### src/rtl/demux_1x2_stream_pkg.sv
// Shared constants for the 1-to-2 stream demultiplexer.
// Latency: n/a (package only).
// Backpressure: n/a (package only).
package demux_pkg;

  // Channel indices, typed to match the 1-bit target selector.
  localparam logic CH0 = 1'b0;
  localparam logic CH1 = 1'b1;

  // Routing mode encodings.
  localparam logic MODE_SEL = 1'b0;
  localparam logic MODE_RR  = 1'b1;

  // Default widths.
  localparam int DATA_W_DEF = 8;
  localparam int CNT_W_DEF  = 8;

endpackage

### src/rtl/demux_1x2_stream_if.sv
// Handshake bundle between producer, demux and the two channel consumers.
// Latency: n/a (wires only).
// Backpressure: in_ready / out_ready carry flow control in opposite directions.
interface demux_1x2_stream_if #(
  parameter int DATA_W = demux_pkg::DATA_W_DEF
);
  logic              in_valid;
  logic              in_sel;
  logic [DATA_W-1:0] in_data;
  logic              in_ready;
  logic [1:0]        out_valid;
  logic [1:0]        out_ready;
  logic [DATA_W-1:0] out_data0;
  logic [DATA_W-1:0] out_data1;

  // Environment side: drives input words, consumes output channels.
  modport master (
    output in_valid, in_sel, in_data, out_ready,
    input  in_ready, out_valid, out_data0, out_data1
  );

  // Demux side.
  modport slave (
    input  in_valid, in_sel, in_data, out_ready,
    output in_ready, out_valid, out_data0, out_data1
  );
endinterface

### src/rtl/demux_out_slot.sv
// One output channel: holding register, valid flag and saturating transfer counter.
// Latency: load at edge N is visible at N+1.
// Backpressure: data held while valid & ~ready; load and drain in one cycle keeps valid high.
module demux_out_slot #(
  parameter int DATA_W = 8,
  parameter int CNT_W  = 8
) (
  input  logic              clk,
  input  logic              rst,
  input  logic              load,
  input  logic [DATA_W-1:0] load_data,
  input  logic              ready,
  output logic              valid,
  output logic [DATA_W-1:0] data,
  output logic [CNT_W-1:0]  cnt
);

  logic drain;
  assign drain = valid & ready;

  // Valid flag: a load wins over a drain so back-to-back words stream at full rate.
  always_ff @(posedge clk or posedge rst) begin
    if (rst)        valid <= 1'b0;
    else if (load)  valid <= 1'b1;
    else if (drain) valid <= 1'b0;
  end

  // Holding register only changes on a load; it keeps its last value after a drain.
  always_ff @(posedge clk or posedge rst) begin
    if (rst)       data <= '0;
    else if (load) data <= load_data;
  end

  // Count completed output transfers, sticking at all-ones.
  always_ff @(posedge clk or posedge rst) begin
    if (rst)                      cnt <= '0;
    else if (drain && cnt != '1)  cnt <= cnt + 1'b1;
  end

endmodule

### src/rtl/demux_1x2_stream.sv
// Registered 1-to-2 demux steering words by explicit select or round-robin.
// Latency: one cycle from input accept to output valid.
// Backpressure: in_ready combinational from target slot state and its drain.
module demux_1x2_stream
  import demux_pkg::*;
#(
  parameter int DATA_W = DATA_W_DEF,
  parameter int CNT_W  = CNT_W_DEF
) (
  input  logic                clk,
  input  logic                rst,
  input  logic                enable,
  input  logic                mode,
  demux_1x2_stream_if.slave   bus,
  output logic [CNT_W-1:0]    cnt0,
  output logic [CNT_W-1:0]    cnt1
);

  logic       rr;
  logic       tgt;
  logic [1:0] valid;
  logic [1:0] drain;
  logic       fire;
  logic       load0;
  logic       load1;
  logic [DATA_W-1:0] data0;
  logic [DATA_W-1:0] data1;

  // Steering: a slot can accept when empty or emptying this same cycle.
  always_comb begin
    tgt          = (mode == MODE_RR) ? rr : bus.in_sel;
    drain        = valid & bus.out_ready;
    bus.in_ready = enable & (~valid[tgt] | drain[tgt]);
    fire         = bus.in_valid & bus.in_ready;
    load0        = fire & (tgt == CH0);
    load1        = fire & (tgt == CH1);
  end

  // Round-robin pointer advances only on an accepted word in round-robin mode.
  always_ff @(posedge clk or posedge rst) begin
    if (rst)                          rr <= 1'b0;
    else if (fire && mode == MODE_RR) rr <= ~rr;
  end

  demux_out_slot #(.DATA_W(DATA_W), .CNT_W(CNT_W)) u_slot0 (
    .clk       (clk),
    .rst       (rst),
    .load      (load0),
    .load_data (bus.in_data),
    .ready     (bus.out_ready[0]),
    .valid     (valid[0]),
    .data      (data0),
    .cnt       (cnt0)
  );

  demux_out_slot #(.DATA_W(DATA_W), .CNT_W(CNT_W)) u_slot1 (
    .clk       (clk),
    .rst       (rst),
    .load      (load1),
    .load_data (bus.in_data),
    .ready     (bus.out_ready[1]),
    .valid     (valid[1]),
    .data      (data1),
    .cnt       (cnt1)
  );

  assign bus.out_valid = valid;
  assign bus.out_data0 = data0;
  assign bus.out_data1 = data1;

endmodule

### src/flat_wrapper.sv
// flat-port wrapper written by rule: the top's interface ports become plain ports
module demux_1x2_stream_flat import demux_pkg::*;
#(
  parameter int DATA_W = DATA_W_DEF,
  parameter int CNT_W  = CNT_W_DEF
)
  (clk, rst, enable, mode, cnt0, cnt1, bus_in_valid, bus_in_sel, bus_in_data, bus_out_ready, bus_in_ready, bus_out_valid, bus_out_data0, bus_out_data1);
  demux_1x2_stream_if #(.DATA_W(DATA_W)) bus_i ();
  input  logic clk;
  input  logic rst;
  input  logic enable;
  input  logic mode;
  output logic [CNT_W-1:0] cnt0;
  output logic [CNT_W-1:0] cnt1;
  input wire logic [$bits(bus_i.in_valid)-1:0] bus_in_valid;
  input wire logic [$bits(bus_i.in_sel)-1:0] bus_in_sel;
  input wire logic [$bits(bus_i.in_data)-1:0] bus_in_data;
  input wire logic [$bits(bus_i.out_ready)-1:0] bus_out_ready;
  output wire logic [$bits(bus_i.in_ready)-1:0] bus_in_ready;
  output wire logic [$bits(bus_i.out_valid)-1:0] bus_out_valid;
  output wire logic [$bits(bus_i.out_data0)-1:0] bus_out_data0;
  output wire logic [$bits(bus_i.out_data1)-1:0] bus_out_data1;
  assign bus_i.in_valid = bus_in_valid;
  assign bus_i.in_sel = bus_in_sel;
  assign bus_i.in_data = bus_in_data;
  assign bus_i.out_ready = bus_out_ready;
  assign bus_in_ready = bus_i.in_ready;
  assign bus_out_valid = bus_i.out_valid;
  assign bus_out_data0 = bus_i.out_data0;
  assign bus_out_data1 = bus_i.out_data1;
  demux_1x2_stream #(.DATA_W(DATA_W), .CNT_W(CNT_W)) u_core (.clk(clk), .rst(rst), .enable(enable), .mode(mode), .bus(bus_i), .cnt0(cnt0), .cnt1(cnt1));
endmodule
### config.mk
export PLATFORM = ihp-sg13g2
export DESIGN_NAME = demux_1x2_stream_flat
export DESIGN_NICKNAME = d
export VERILOG_FILES = /design/src/rtl/demux_1x2_stream_pkg.sv /design/src/rtl/demux_1x2_stream_if.sv /design/src/rtl/demux_out_slot.sv /design/src/rtl/demux_1x2_stream.sv /design/src/flat_wrapper.sv
export SDC_FILE = /design/constraint.sdc
export NUM_CORES = 1
export LEC_CHECK = 0
export ABC_CLOCK_PERIOD_IN_PS = 1600
export BUFFER_PORTS_ARGS = -buffer_cell sg13g2_buf_2
export CELL_PAD_IN_SITES_DETAIL_PLACEMENT = 1
export CELL_PAD_IN_SITES_GLOBAL_PLACEMENT = 2
export CORE_ASPECT_RATIO = 1.4
export CORE_MARGIN = 18
export CORE_UTILIZATION = 30
export DETAILED_ROUTE_END_ITERATION = 6
export GPL_TIMING_DRIVEN = 1
export MAX_ROUTING_LAYER = Metal4
export PLACE_DENSITY = 0.76
export SETUP_SLACK_MARGIN = 0.1
export SLEW_MARGIN = 20
export SYNTH_ARGS = -nofsm -noshare
export SYNTH_HDL_FRONTEND = slang
export SYNTH_HIERARCHICAL = 1
export SYNTH_SLANG_ARGS = --single-unit
### constraint.sdc
create_clock -name clk -period 1.6 [get_ports clk]
set_input_delay 0.32 -clock clk [delete_from_list [all_inputs] [get_ports clk]]
set_output_delay 0.32 -clock clk [all_outputs]
set_load 0.005 [all_outputs]
==> Yosys cells after proc, flatten, opt, wreduce, memory -nomap -nowiden <==
Index checks and enable logic that the tools add are counted.
{ "word_totals": {"regBits": 35, "latch_bits": 0, "mem_bits_rw": 0, "rom_bits": 0, "in_bits": 16, "elab_cells": 37, "memories": 0} }
{ "op_classes": {"addsub": 2, "mul": 0, "div": 0, "magnitude_cmp": 1, "n_eq_ne": 2, "shifts": 0, "muxes": 9, "bitwise_logic": 11, "reduce_logical": 5} }
{ "ops": {"columns": ["cell", "count"], "rows": [
  ["adder 8 x 1 -> 8 bit (second input constant)", 2],
  ["inequality test 8 bit (second input constant)", 2],
  ["2-to-1 mux 1 bit", 9],
  ["AND 1 bit", 6],
  ["nonzero test 2 bit", 2],
  ["logical AND 1 bit", 3],
  ["inverter 1 bit", 3],
  ["AND 2 bit", 1],
  ["< comparator 1 x 2 -> 1 bit (second input constant)", 1],
  ["OR 1 bit", 1]
]} }

==> Logic depth before layout (Yosys ltp) <==
Gate-level depths: netlist of run 1.
{ "depth": {"word_depth": 9, "mapped_depth": 5, "depth_no_buf": 4} }

==> Cells and area by module <==
Netlist of run 1, hierarchy kept.
{ "modules_own_cells": {"columns": ["mod", "n_inst", "cells_each", "area_per_inst_um2"], "rows": [
  ["demux_out_slot", 2, 58, 1306.4],
  ["demux_1x2_stream", 1, 14, 201.4]
]} }

==> Worst setup path before layout of run 1 <==
No wires, ideal clock.
{ "synth_timing": {"path_kind": "input-to-reg", "startpoint": "in mode", "endpoint": "reg u_core.u_slot1.data[0]", "setup_ps": 122, "t_arrival_ps": 985, "required_time_ps": 1478, "slack_ps": 493, "path_stages": 4, "n_path_buf": 1, "path_cell_list": "mux2_2 and4_1 buf_1 mux2_1"} }
{ "synth_between": {"elab_chain_len": 8} }
{ "synth_rtl": {"columns": ["element", "line", "source"], "rows": [
  ["start: declaration", "flat_wrapper.sv:12", "input logic mode;"],
  ["2-to-1 mux 1 bit (*)", "demux_1x2_stream.sv:31", "tgt = (mode == MODE_RR) ? rr : bus.in_sel;"],
  ["2-to-1 mux 1 bit (implied by the code) (2 in a row)", "demux_1x2_stream.sv:33", "bus.in_ready = enable & (~valid[tgt] | drain[tgt]);"],
  ["inverter 1 bit", "demux_1x2_stream.sv:33", null],
  ["OR 1 bit", "demux_1x2_stream.sv:33", null],
  ["AND 1 bit", "demux_1x2_stream.sv:33", null],
  ["AND 1 bit", "demux_1x2_stream.sv:34", "fire = bus.in_valid & bus.in_ready;"],
  ["AND 1 bit (*)", "demux_1x2_stream.sv:36", "load1 = fire & (tgt == CH1);"],
  ["named net u_core.load1", "demux_1x2_stream.sv:25", "logic load1;"],
  ["end signal: assignment", "demux_out_slot.sv:31", "else if (load) data <= load_data;"],
  ["end: declaration", "demux_out_slot.sv:14", "output logic [DATA_W-1:0] data,"]
]} }
Mark *: on every way through the listed nets, which the timed path passes. The rest lies on a longest branch. The select of a mux whose other input is x is not followed.
A chain may end at the register's enable or synchronous reset.

==> Worst setup path after layout of run 1 <==
{ "layout_timing": {"startpoint": "reg u_core.rr", "endpoint": "out bus_in_ready"} }
{ "layout_between": {"elab_chain_len": 6} }
{ "layout_rtl": {"columns": ["element", "line", "source"], "rows": [
  ["start: declaration", "demux_1x2_stream.sv:19", "logic rr;"],
  ["start signal: assignment", "demux_1x2_stream.sv:42", "else if (fire && mode == MODE_RR) rr <= ~rr;"],
  ["2-to-1 mux 1 bit (*)", "demux_1x2_stream.sv:31", null],
  ["2-to-1 mux 1 bit (implied by the code) (2 in a row)", "demux_1x2_stream.sv:33", null],
  ["inverter 1 bit", "demux_1x2_stream.sv:33", null],
  ["OR 1 bit (*)", "demux_1x2_stream.sv:33", null],
  ["AND 1 bit (*)", "demux_1x2_stream.sv:33", null],
  ["end: declaration", "flat_wrapper.sv:19", "output wire logic [$bits(bus_i.in_ready)-1:0] bus_in_ready;"]
]} }
Every way passes the cells marked *; elsewhere a longest branch is shown, timed or not. The select of a mux whose other input is x is not followed.

==> impl_metrics.toml, run 1 <==
[status]
status = "complete, no violations"

[timing]
fin_hold_ws_ns = 0.305
worstMarginPinSlew_ns = 0.278
setup_viol = 0
fin_crit_sh = 0.742
timing.slew.headroom = 0.889
fin_setup_tns_ns = 0
rsz0062_at_grt = "false"
drv_slew = 0
drv_fanout = 0
finClkSkew_ns = 0.00466
finalCriticalPeriod_ns = 1.19
hold_viol = 0
fmax_mhz = 843

[clock_network]
cts-htree-levels = 3
hold_buffers = 0
cts_buffers = 9
clk_latency_ns = 0.22
cts_tree = "built"
post_cts_resized = 0
clk_transition_reported_paths_ns = 0.04
cts-root-buf = "buf_4"
cts_setup_buffers = 0
clkSinkCount = 35
clock_path_buffers = 2

[detailed_routing]
wl_per_cell_um = 30.6
drtPass1Iterations = 4
drc = 0
finalWirelength_mm = 6.06
drt_iter0_markers = 66
via_per_inst = 5.86
vias = 1160
antenna_left = 0

[place]
place_congestion = 0.642
dp.cells = 184
port_buffers = 50
dp_hpwl_mm = 4.93

[setup_path]
crit_path_max_incr_delay_ns = 0.20
critPathBufInv = 1
reg2reg_slack_ns = 0.56
r2r-start = "u_core/u_slot0/valid"
crit_arrival_ns = 0.87
crit_slowest_cell = "dfrbpq_1"
rr_endpoint = "u_core/u_slot0/data[3]"
crit_type = "reg -> out"
startpoint_type = "register"
critPathCaptureType = "output port"
required_ns = 1.28
cpLargestDelayFamily = "multiplexers"
r2r_cells = 5
path_cells = "mux2_2, mux2_1, and2_1, buf_2"
crit_fanout = 3

[power]
powerDensity_nw_per_um2 = 751
p_total_w = 0.00260
p_leak_nw = 364
peakVddDrop_uv = 3740

[hold_path]
holdPathEnd = "u_core/u_slot0/data[0]"
holdCritPathClass = "in -> reg"
hold_depth = 2
holdCritStartpoint = "bus_in_data[0]"

[logic_synthesis]
yosysSeqAreaShare = 0.609
yosys-top-cells-area = "dfrbpq_1 61%, mux2_1 14%, a21oi_1 5.5%"
synthCells = 130
synth_top_area_frac = 0.609
syn_area_per_cell_um2 = 21.6
yosys.area.top_type = "dfrbpq_1"
synth_seq_cells = 35
syn-num-nets = 146
yosysWarnings = 6
netlist_area_um2 = 2810
yosysUniqueCellTypes = 20

[finish]
area_growth_pct = 22.8
fin_cells = 198
mostFrequentLayoutCell = "buf_2"
fin_nets = 211
drive_above_1_share = 0.338
utilization = 0.374
diodes = 0
final_cell_mix = "51 x buf_2, 35 x dfrbpq_1, 21 x mux2_1"

[floorplanning]
num_rows = 30
die_area_um2 = 17700
io_pins = 51
tap-cell-count = 0
die_y_um = 151
chipWidth_um = 118
start_util = 0.304
fp.coreArea_um2 = 9250

[grt]
grt_pass1_vias = 1294
antenna_found_initial = 0
grt_max_degree = 9
grt_usage = 0.0691
grt_pass1_wl_mm = 9.24
grt_remaining_overflow = 0

[run]
maxCapViolCount = 0
cell usage after synthesis, drive strengths merged:
master / n
a21o: 4
a21oi: 17
and2: 3
and3: 3
and4: 5
buf: 2
dfrbpq: 35
inv: 5
mux2: 22
nand2: 8
nand2b: 4
nand3: 4
nand4: 4
nor2: 9
nor2b: 1
nor3: 4
area by class of cell:
cell class	instances	area, µm²
Clock buffer	9	131
Clock inverter	5	27.2
Fill cell	644	5800
Inverter	5	27.2
Multi-Input combinational cell	88	1060
Sequential cell	35	1710
Timing Repair Buffer	56	499
metrics by stage:
| stage | instance area (µm²) | setup WS (ns) |
|---|---|---|
| after CTS | 3460 | 0.381 |
| after detailed placement | 3300 | 0.308 |
| after global routing | 3460 | 0.335 |
| after global placement | 3300 | 0.376 |
| after floorplan | 2810 | 0.493 |
| final | 3460 | 0.413 |
per-layer routing:
layer | GRT usage | vias up | wire, µm
Metal3 | 0.0737 | 0 | 2560
Metal4 | 0 | 0 | 0
Metal5 | - | - | 0
Metal2 | 0.132 | 535 | 3510
Metal1 | - | 625 | -
cells by family after synthesis:
logic type,after synthesis,share of synthesized area
AO/OA/AOI/OAI,21,0.0729
buffers and inverters,7,0.0148
flip-flops,35,0.609
multiplexers,22,0.142
AND/OR/NAND/NOR,45,0.161
sequential cells by signal (all words and copies together), names as in the netlist:
register / count
u_core/rr: 1
u_core/u_slot0/cnt: 8
u_core/u_slot0/data: 8
u_core/u_slot0/valid: 1
u_core/u_slot1/cnt: 8
u_core/u_slot1/data: 8
u_core/u_slot1/valid: 1
how the worst max path moves through the flow:
stage,to,depth (start not counted),slack (ns),start
4_1_cts,bus_in_ready,4,0.38,u_core/rr
5_1_grt,bus_in_ready,4,0.34,u_core/rr
3_5_place_dp,u_core/u_slot0/data[3],6,0.31,bus_out_ready[0]
6_report,bus_in_ready,4,0.41,u_core/rr
3_3_place_gp,u_core/u_slot0/data[0],6,0.38,bus_out_ready[0]
2_1_floorplan,u_core/u_slot1/data[0],4,0.49,mode
report_power, final:
| part | internal (W) | switching, W | total (W) |
|---|---|---|---|
| clock | 0.000215 | 0.000197 | 0.000413 |
| sequential | 0.00154 | 0.000170 | 0.00171 |
| combinational | 0.000270 | 0.000199 | 0.000470 |
| total | 0.00203 | 0.000566 | 0.00260 |
(Power assumes the default switching activity.)
==> run 2, diff against run 1 <==
ABC_CLOCK_PERIOD_IN_PS = 1100   (was 1600)
clock period = 1.1 ns   (was 1.6 ns; I/O delays follow)
==> run 2 against run 1 <==
Sequential cell count unchanged. Design area up 2.2%. Clock skew up 0.00084 ns. Sequential share of layout area down 0.92 points. Power up 47%. Combinational power up 50%. Critical path type unchanged. Highest routed layer is now Metal4.
==> impl_metrics.toml, run 2 (same netlist as run 1, synthesis figures left out) <==
[floorplanning]
chipWidth_um = 118
num_rows = 30
die_area_um2 = 17700
die_y_um = 151
start_util = 0.304
tap-cell-count = 0
fp.coreArea_um2 = 9250
io_pins = 51

[setup_path]
crit_path_max_incr_delay_ns = 0.18
crit_slowest_cell = "dfrbpq_2"
critPathCaptureType = "output port"
crit_arrival_ns = 0.83
path_cells = "mux2_2, mux2_1, and2_1, buf_2"
startpoint_type = "register"
crit_type = "reg -> out"
crit_fanout = 2
cpLargestDelayFamily = "multiplexers"
critPathBufInv = 1
required_ns = 0.88

[power]
p_sw_w = 0.000841
p_int_w = 0.00297
pwr-share-comb = 0.186
peakVddDrop_uv = 7160
p_leak_nw = 360
powerDensity_nw_per_um2 = 1080
power_frac_seq = 0.654
clockPowerShare = 0.160
netSwitchingFraction = 0.221

[timing]
fin_hold_ws_ns = 0.194
fmax_mhz = 952
rsz0062_at_grt = "true"
timing.slew.headroom = 0.896
drv_slew = 0
worstMarginPinSlew_ns = 0.260
fin_crit_sh = 0.955
fin_setup_tns_ns = 0
hold_viol = 0
finClkSkew_ns = 0.00550
drv_fanout = 0
setup_viol = 0
finalCriticalPeriod_ns = 1.05

[run]
maxCapViolCount = 0

[grt]
antenna_found_initial = 0
grt_pass1_vias = 1305
grt_remaining_overflow = 0
grt_usage = 0.0701
grt_max_degree = 9
grt_pass1_wl_mm = 9.22

[finish]
diodes = 0
seq_area_um2 = 1720
mostFrequentLayoutCell = "buf_2"
drive_above_1_share = 0.363
utilization = 0.382
area_growth_pct = 25.5
fillers = 643
fin_cells = 204
fin_nets = 217
final_area_um2 = 3530
final_cell_mix = "53 x buf_2, 32 x dfrbpq_1, 21 x mux2_1"
multi_input_area_um2 = 1060

[detailed_routing]
wl_metal3_mm = 2.59
drtPass1Iterations = 3
drc = 0
via_per_inst = 5.95
vias = 1213
finalWirelength_mm = 6.03
drt_iter0_markers = 77
wl_metal2_mm = 3.44
wl_metal4_um = 8
antenna_left = 0
wl_per_cell_um = 29.6

[place]
placed_cell_area_um2 = 3350
dp.cells = 188
place_congestion = 0.636
port_buffers = 50
dp_hpwl_mm = 4.72

[clock_network]
cts_buffers = 9
clock_path_buffers = 2
clk_transition_reported_paths_ns = 0.04
cts_tree = "built"
cts-root-buf = "buf_4"
clk_latency_ns = 0.23
clkSinkCount = 35
cts-htree-levels = 3

[status]
status = "complete, no violations"

[hold_path]
holdCritPathClass = "in -> reg"
## run 2: changes by cell type in the layout (fill, tap and decap cells not counted), sizes merged
| cell | before | now |
|---|---|---|
| buf | 65 | 71 |
## run 2: per-layer routing
layer / GRT usage / share of wire / vias up
Metal2: 0.140 / 0.57 / 571
Metal4: 0 / 0.0013 / 0
Metal3: 0.0705 / 0.43 / 4
Metal1: - / - / 638
Metal5: - / 0 / -
## run 2: final cells by class
| cell class | count | share of cell area |
|---|---|---|
| Multi-Input combinational cell | 88 | 0.299 |
| Sequential cell | 35 | 0.487 |
| Timing Repair Buffer | 62 | 0.161 |
| Clock buffer | 9 | 0.0370 |
| Clock inverter | 5 | 0.00770 |
| Inverter | 5 | 0.00770 |
## run 2: power groups by stage
stage          Clock (W)  Combinational (W)  Sequential, W
5_1_grt         0.000691           0.000785        0.00254
3_5_place_dp           0           0.000710        0.00251
6_report        0.000612           0.000707        0.00249
3_3_place_gp           0           0.000687        0.00249
2_1_floorplan          0           0.000290        0.00245
4_1_cts         0.000627           0.000723        0.00250
## run 2: path summary, 6_finish.rpt
kind,cells past startpoint,startpoint,to,slack (ns)
worst max-delay path,4,u_core/rr,bus_in_ready,0.05
worst min-delay path,2,bus_in_data[6],u_core/u_slot0/data[6],0.19
worst max register to register,5,u_core/rr,u_core/u_slot0/data[1],0.16
worst min register to register,1,u_core/u_slot1/data[0],u_core/u_slot1/data[0],0.32
max in group asynchronous,3,rst,u_core/u_slot0/cnt[2],0.48
min in group asynchronous,2,rst,u_core/rr,0.21
## run 2: through the flow
stage / power (W) / setup slack [ns]
2_1_floorplan: 0.00274 / 0.152
3_3_place_gp: 0.00318 / 0.0643
3_5_place_dp: 0.00322 / 0.0351
4_1_cts: 0.00385 / 0.0351
5_1_grt: 0.00402 / -0.0247
6_report: 0.00381 / 0.0490
## run 2: what timing repair did
item,CTS,global route
resized for setup,3,3
pin swaps,1,1
hold buffers,0,0
endpoints found under the setup margin,1,8
endpoints found under the hold margin,0,0
setup buffers,2,0
==> run 3, diff against run 2 <==
ABC_CLOCK_PERIOD_IN_PS = 1300   (was 1100)
clock period = 1.3 ns   (was 1.1 ns; I/O delays follow)
==> run 3 against run 2 <==
Hold slack gained 0.041 ns. Sequential cell count is the same. Sequential power shrank 15%. Wire length grew 2.8%. Power shrank 15%. Clock power shrank 14%. Die area is the same. First-iteration DRC count shrank 6.5%. Clock skew shrank 0.0029 ns. Worst setup slack gained 0.13 ns. Highest routed layer unchanged.
==> impl_metrics.toml, run 3 (same netlist as run 1, synthesis figures left out) <==
[setup_path]
crit_slowest_cell = "dfrbpq_1"
rr_endpoint = "u_core/u_slot1/cnt[4]"
r2r_cells = 3
cpLargestDelayFamily = "multiplexers"
startpoint_type = "register"
required_ns = 1.04
critPathBufInv = 1
crit_arrival_ns = 0.86
path_cells = "mux2_2, mux2_1, and2_1, buf_2"
crit_path_max_incr_delay_ns = 0.19
crit_type = "reg -> out"
crit_fanout = 3
critPathCaptureType = "output port"
r2r-start = "u_core/u_slot1/valid"
reg2reg_slack_ns = 0.29

[run]
maxCapViolCount = 0

[hold_path]
holdPathEnd = "u_core/u_slot0/data[7]"
holdCritStartpoint = "bus_in_data[7]"
holdCritPathClass = "in -> reg"
hold_depth = 2

[grt]
antenna_found_initial = 0
grt_max_degree = 9
grt_remaining_overflow = 0
grt_pass1_vias = 1331
grt_usage = 0.0724
grt_pass1_wl_mm = 9.59

[floorplanning]
die_y_um = 151
tap-cell-count = 0
io_pins = 51
chipWidth_um = 118
die_area_um2 = 17700
start_util = 0.304
fp.coreArea_um2 = 9250
num_rows = 30

[detailed_routing]
vias = 1219
finalWirelength_mm = 6.20
via_per_inst = 6.16
drtPass1Iterations = 4
wl_per_cell_um = 31.3
drt_iter0_markers = 72
drc = 0
antenna_left = 0

[clock_network]
clk_transition_reported_paths_ns = 0.04
cts-root-buf = "buf_4"
hold_buffers = 0
cts_setup_buffers = 0
cts_tree = "built"
clkSinkCount = 35
clk_latency_ns = 0.22
clock_path_buffers = 2
post_cts_resized = 0
cts-htree-levels = 3
cts_buffers = 9

[finish]
mostFrequentLayoutCell = "buf_2"
diodes = 0
fin_nets = 211
final_cell_mix = "53 x buf_2, 35 x dfrbpq_1, 21 x mux2_1"
area_growth_pct = 23.5
drive_above_1_share = 0.354
fillers = 654

[power]
powerDensity_nw_per_um2 = 928
peakVddDrop_uv = 5360
p_leak_nw = 361

[place]
place_congestion = 0.649
dp_hpwl_mm = 4.92
port_buffers = 50

[timing]
drv_slew = 0
rsz0062_at_grt = "false"
finClkSkew_ns = 0.00259
fmax_mhz = 891
fin_setup_tns_ns = 0
worstMarginPinSlew_ns = 0.281
timing.slew.headroom = 0.888
fin_hold_ws_ns = 0.235
fin_crit_sh = 0.863
hold_viol = 0
finalCriticalPeriod_ns = 1.12
drv_fanout = 0
setup_viol = 0

[status]
status = "complete, no violations"
==> run 3: layout make-up <==
type | instances | area (µm²) | share of cell area
Sequential cell | 35 | 1710 | 0.493
Multi-Input combinational cell | 88 | 1060 | 0.304
Timing Repair Buffer | 56 | 519 | 0.149
Clock buffer | 9 | 131 | 0.0376
Clock inverter | 5 | 27.2 | 0.00783
Inverter | 5 | 27.2 | 0.00783
==> run 3: through the flow <==
| step | cell area [µm²] | setup slack (ns) | power (W) | utilization | cells |
|---|---|---|---|---|---|
| final | 3480 | 0.178 | 0.00323 | 0.376 | 198 |
| after CTS | 3480 | 0.161 | 0.00326 | 0.376 | 198 |
| after floorplan | 2810 | 0.253 | 0.00232 | - | 130 |
| after global routing | 3480 | 0.120 | 0.00339 | 0.376 | 198 |
| after global placement | 3320 | 0.179 | 0.00268 | 0.359 | 184 |
| after detailed placement | 3320 | 0.147 | 0.00273 | 0.359 | 184 |
==> run 3: worst max path at each step <==
stage | from | slack [ns] | depth (start not counted) | end
finish | u_core/rr | 0.18 | 4 | bus_in_ready
global route | u_core/rr | 0.12 | 4 | bus_in_ready
CTS | u_core/rr | 0.16 | 4 | bus_in_ready
detailed placement | mode | 0.15 | 5 | u_core/u_slot1/data[0]
global placement | mode | 0.18 | 5 | u_core/u_slot1/data[0]
floorplan | mode | 0.25 | 4 | u_core/u_slot1/data[0]
==> run 3: layer usage <==
layer	GRT usage	part of all wire	routed length (µm)	up-vias
Metal5	-	0	0	-
Metal4	0	0.014	88	0
Metal1	-	-	-	626
Metal2	0.148	0.57	3540	570
Metal3	0.0701	0.41	2570	23
==> run 3: power breakdown <==
part	internal [W]	total, W	switching (W)
logic	0.000337	0.000586	0.000249
clock network	0.000265	0.000525	0.000259
registers	0.00190	0.00212	0.000215
total	0.00250	0.00323	0.000724
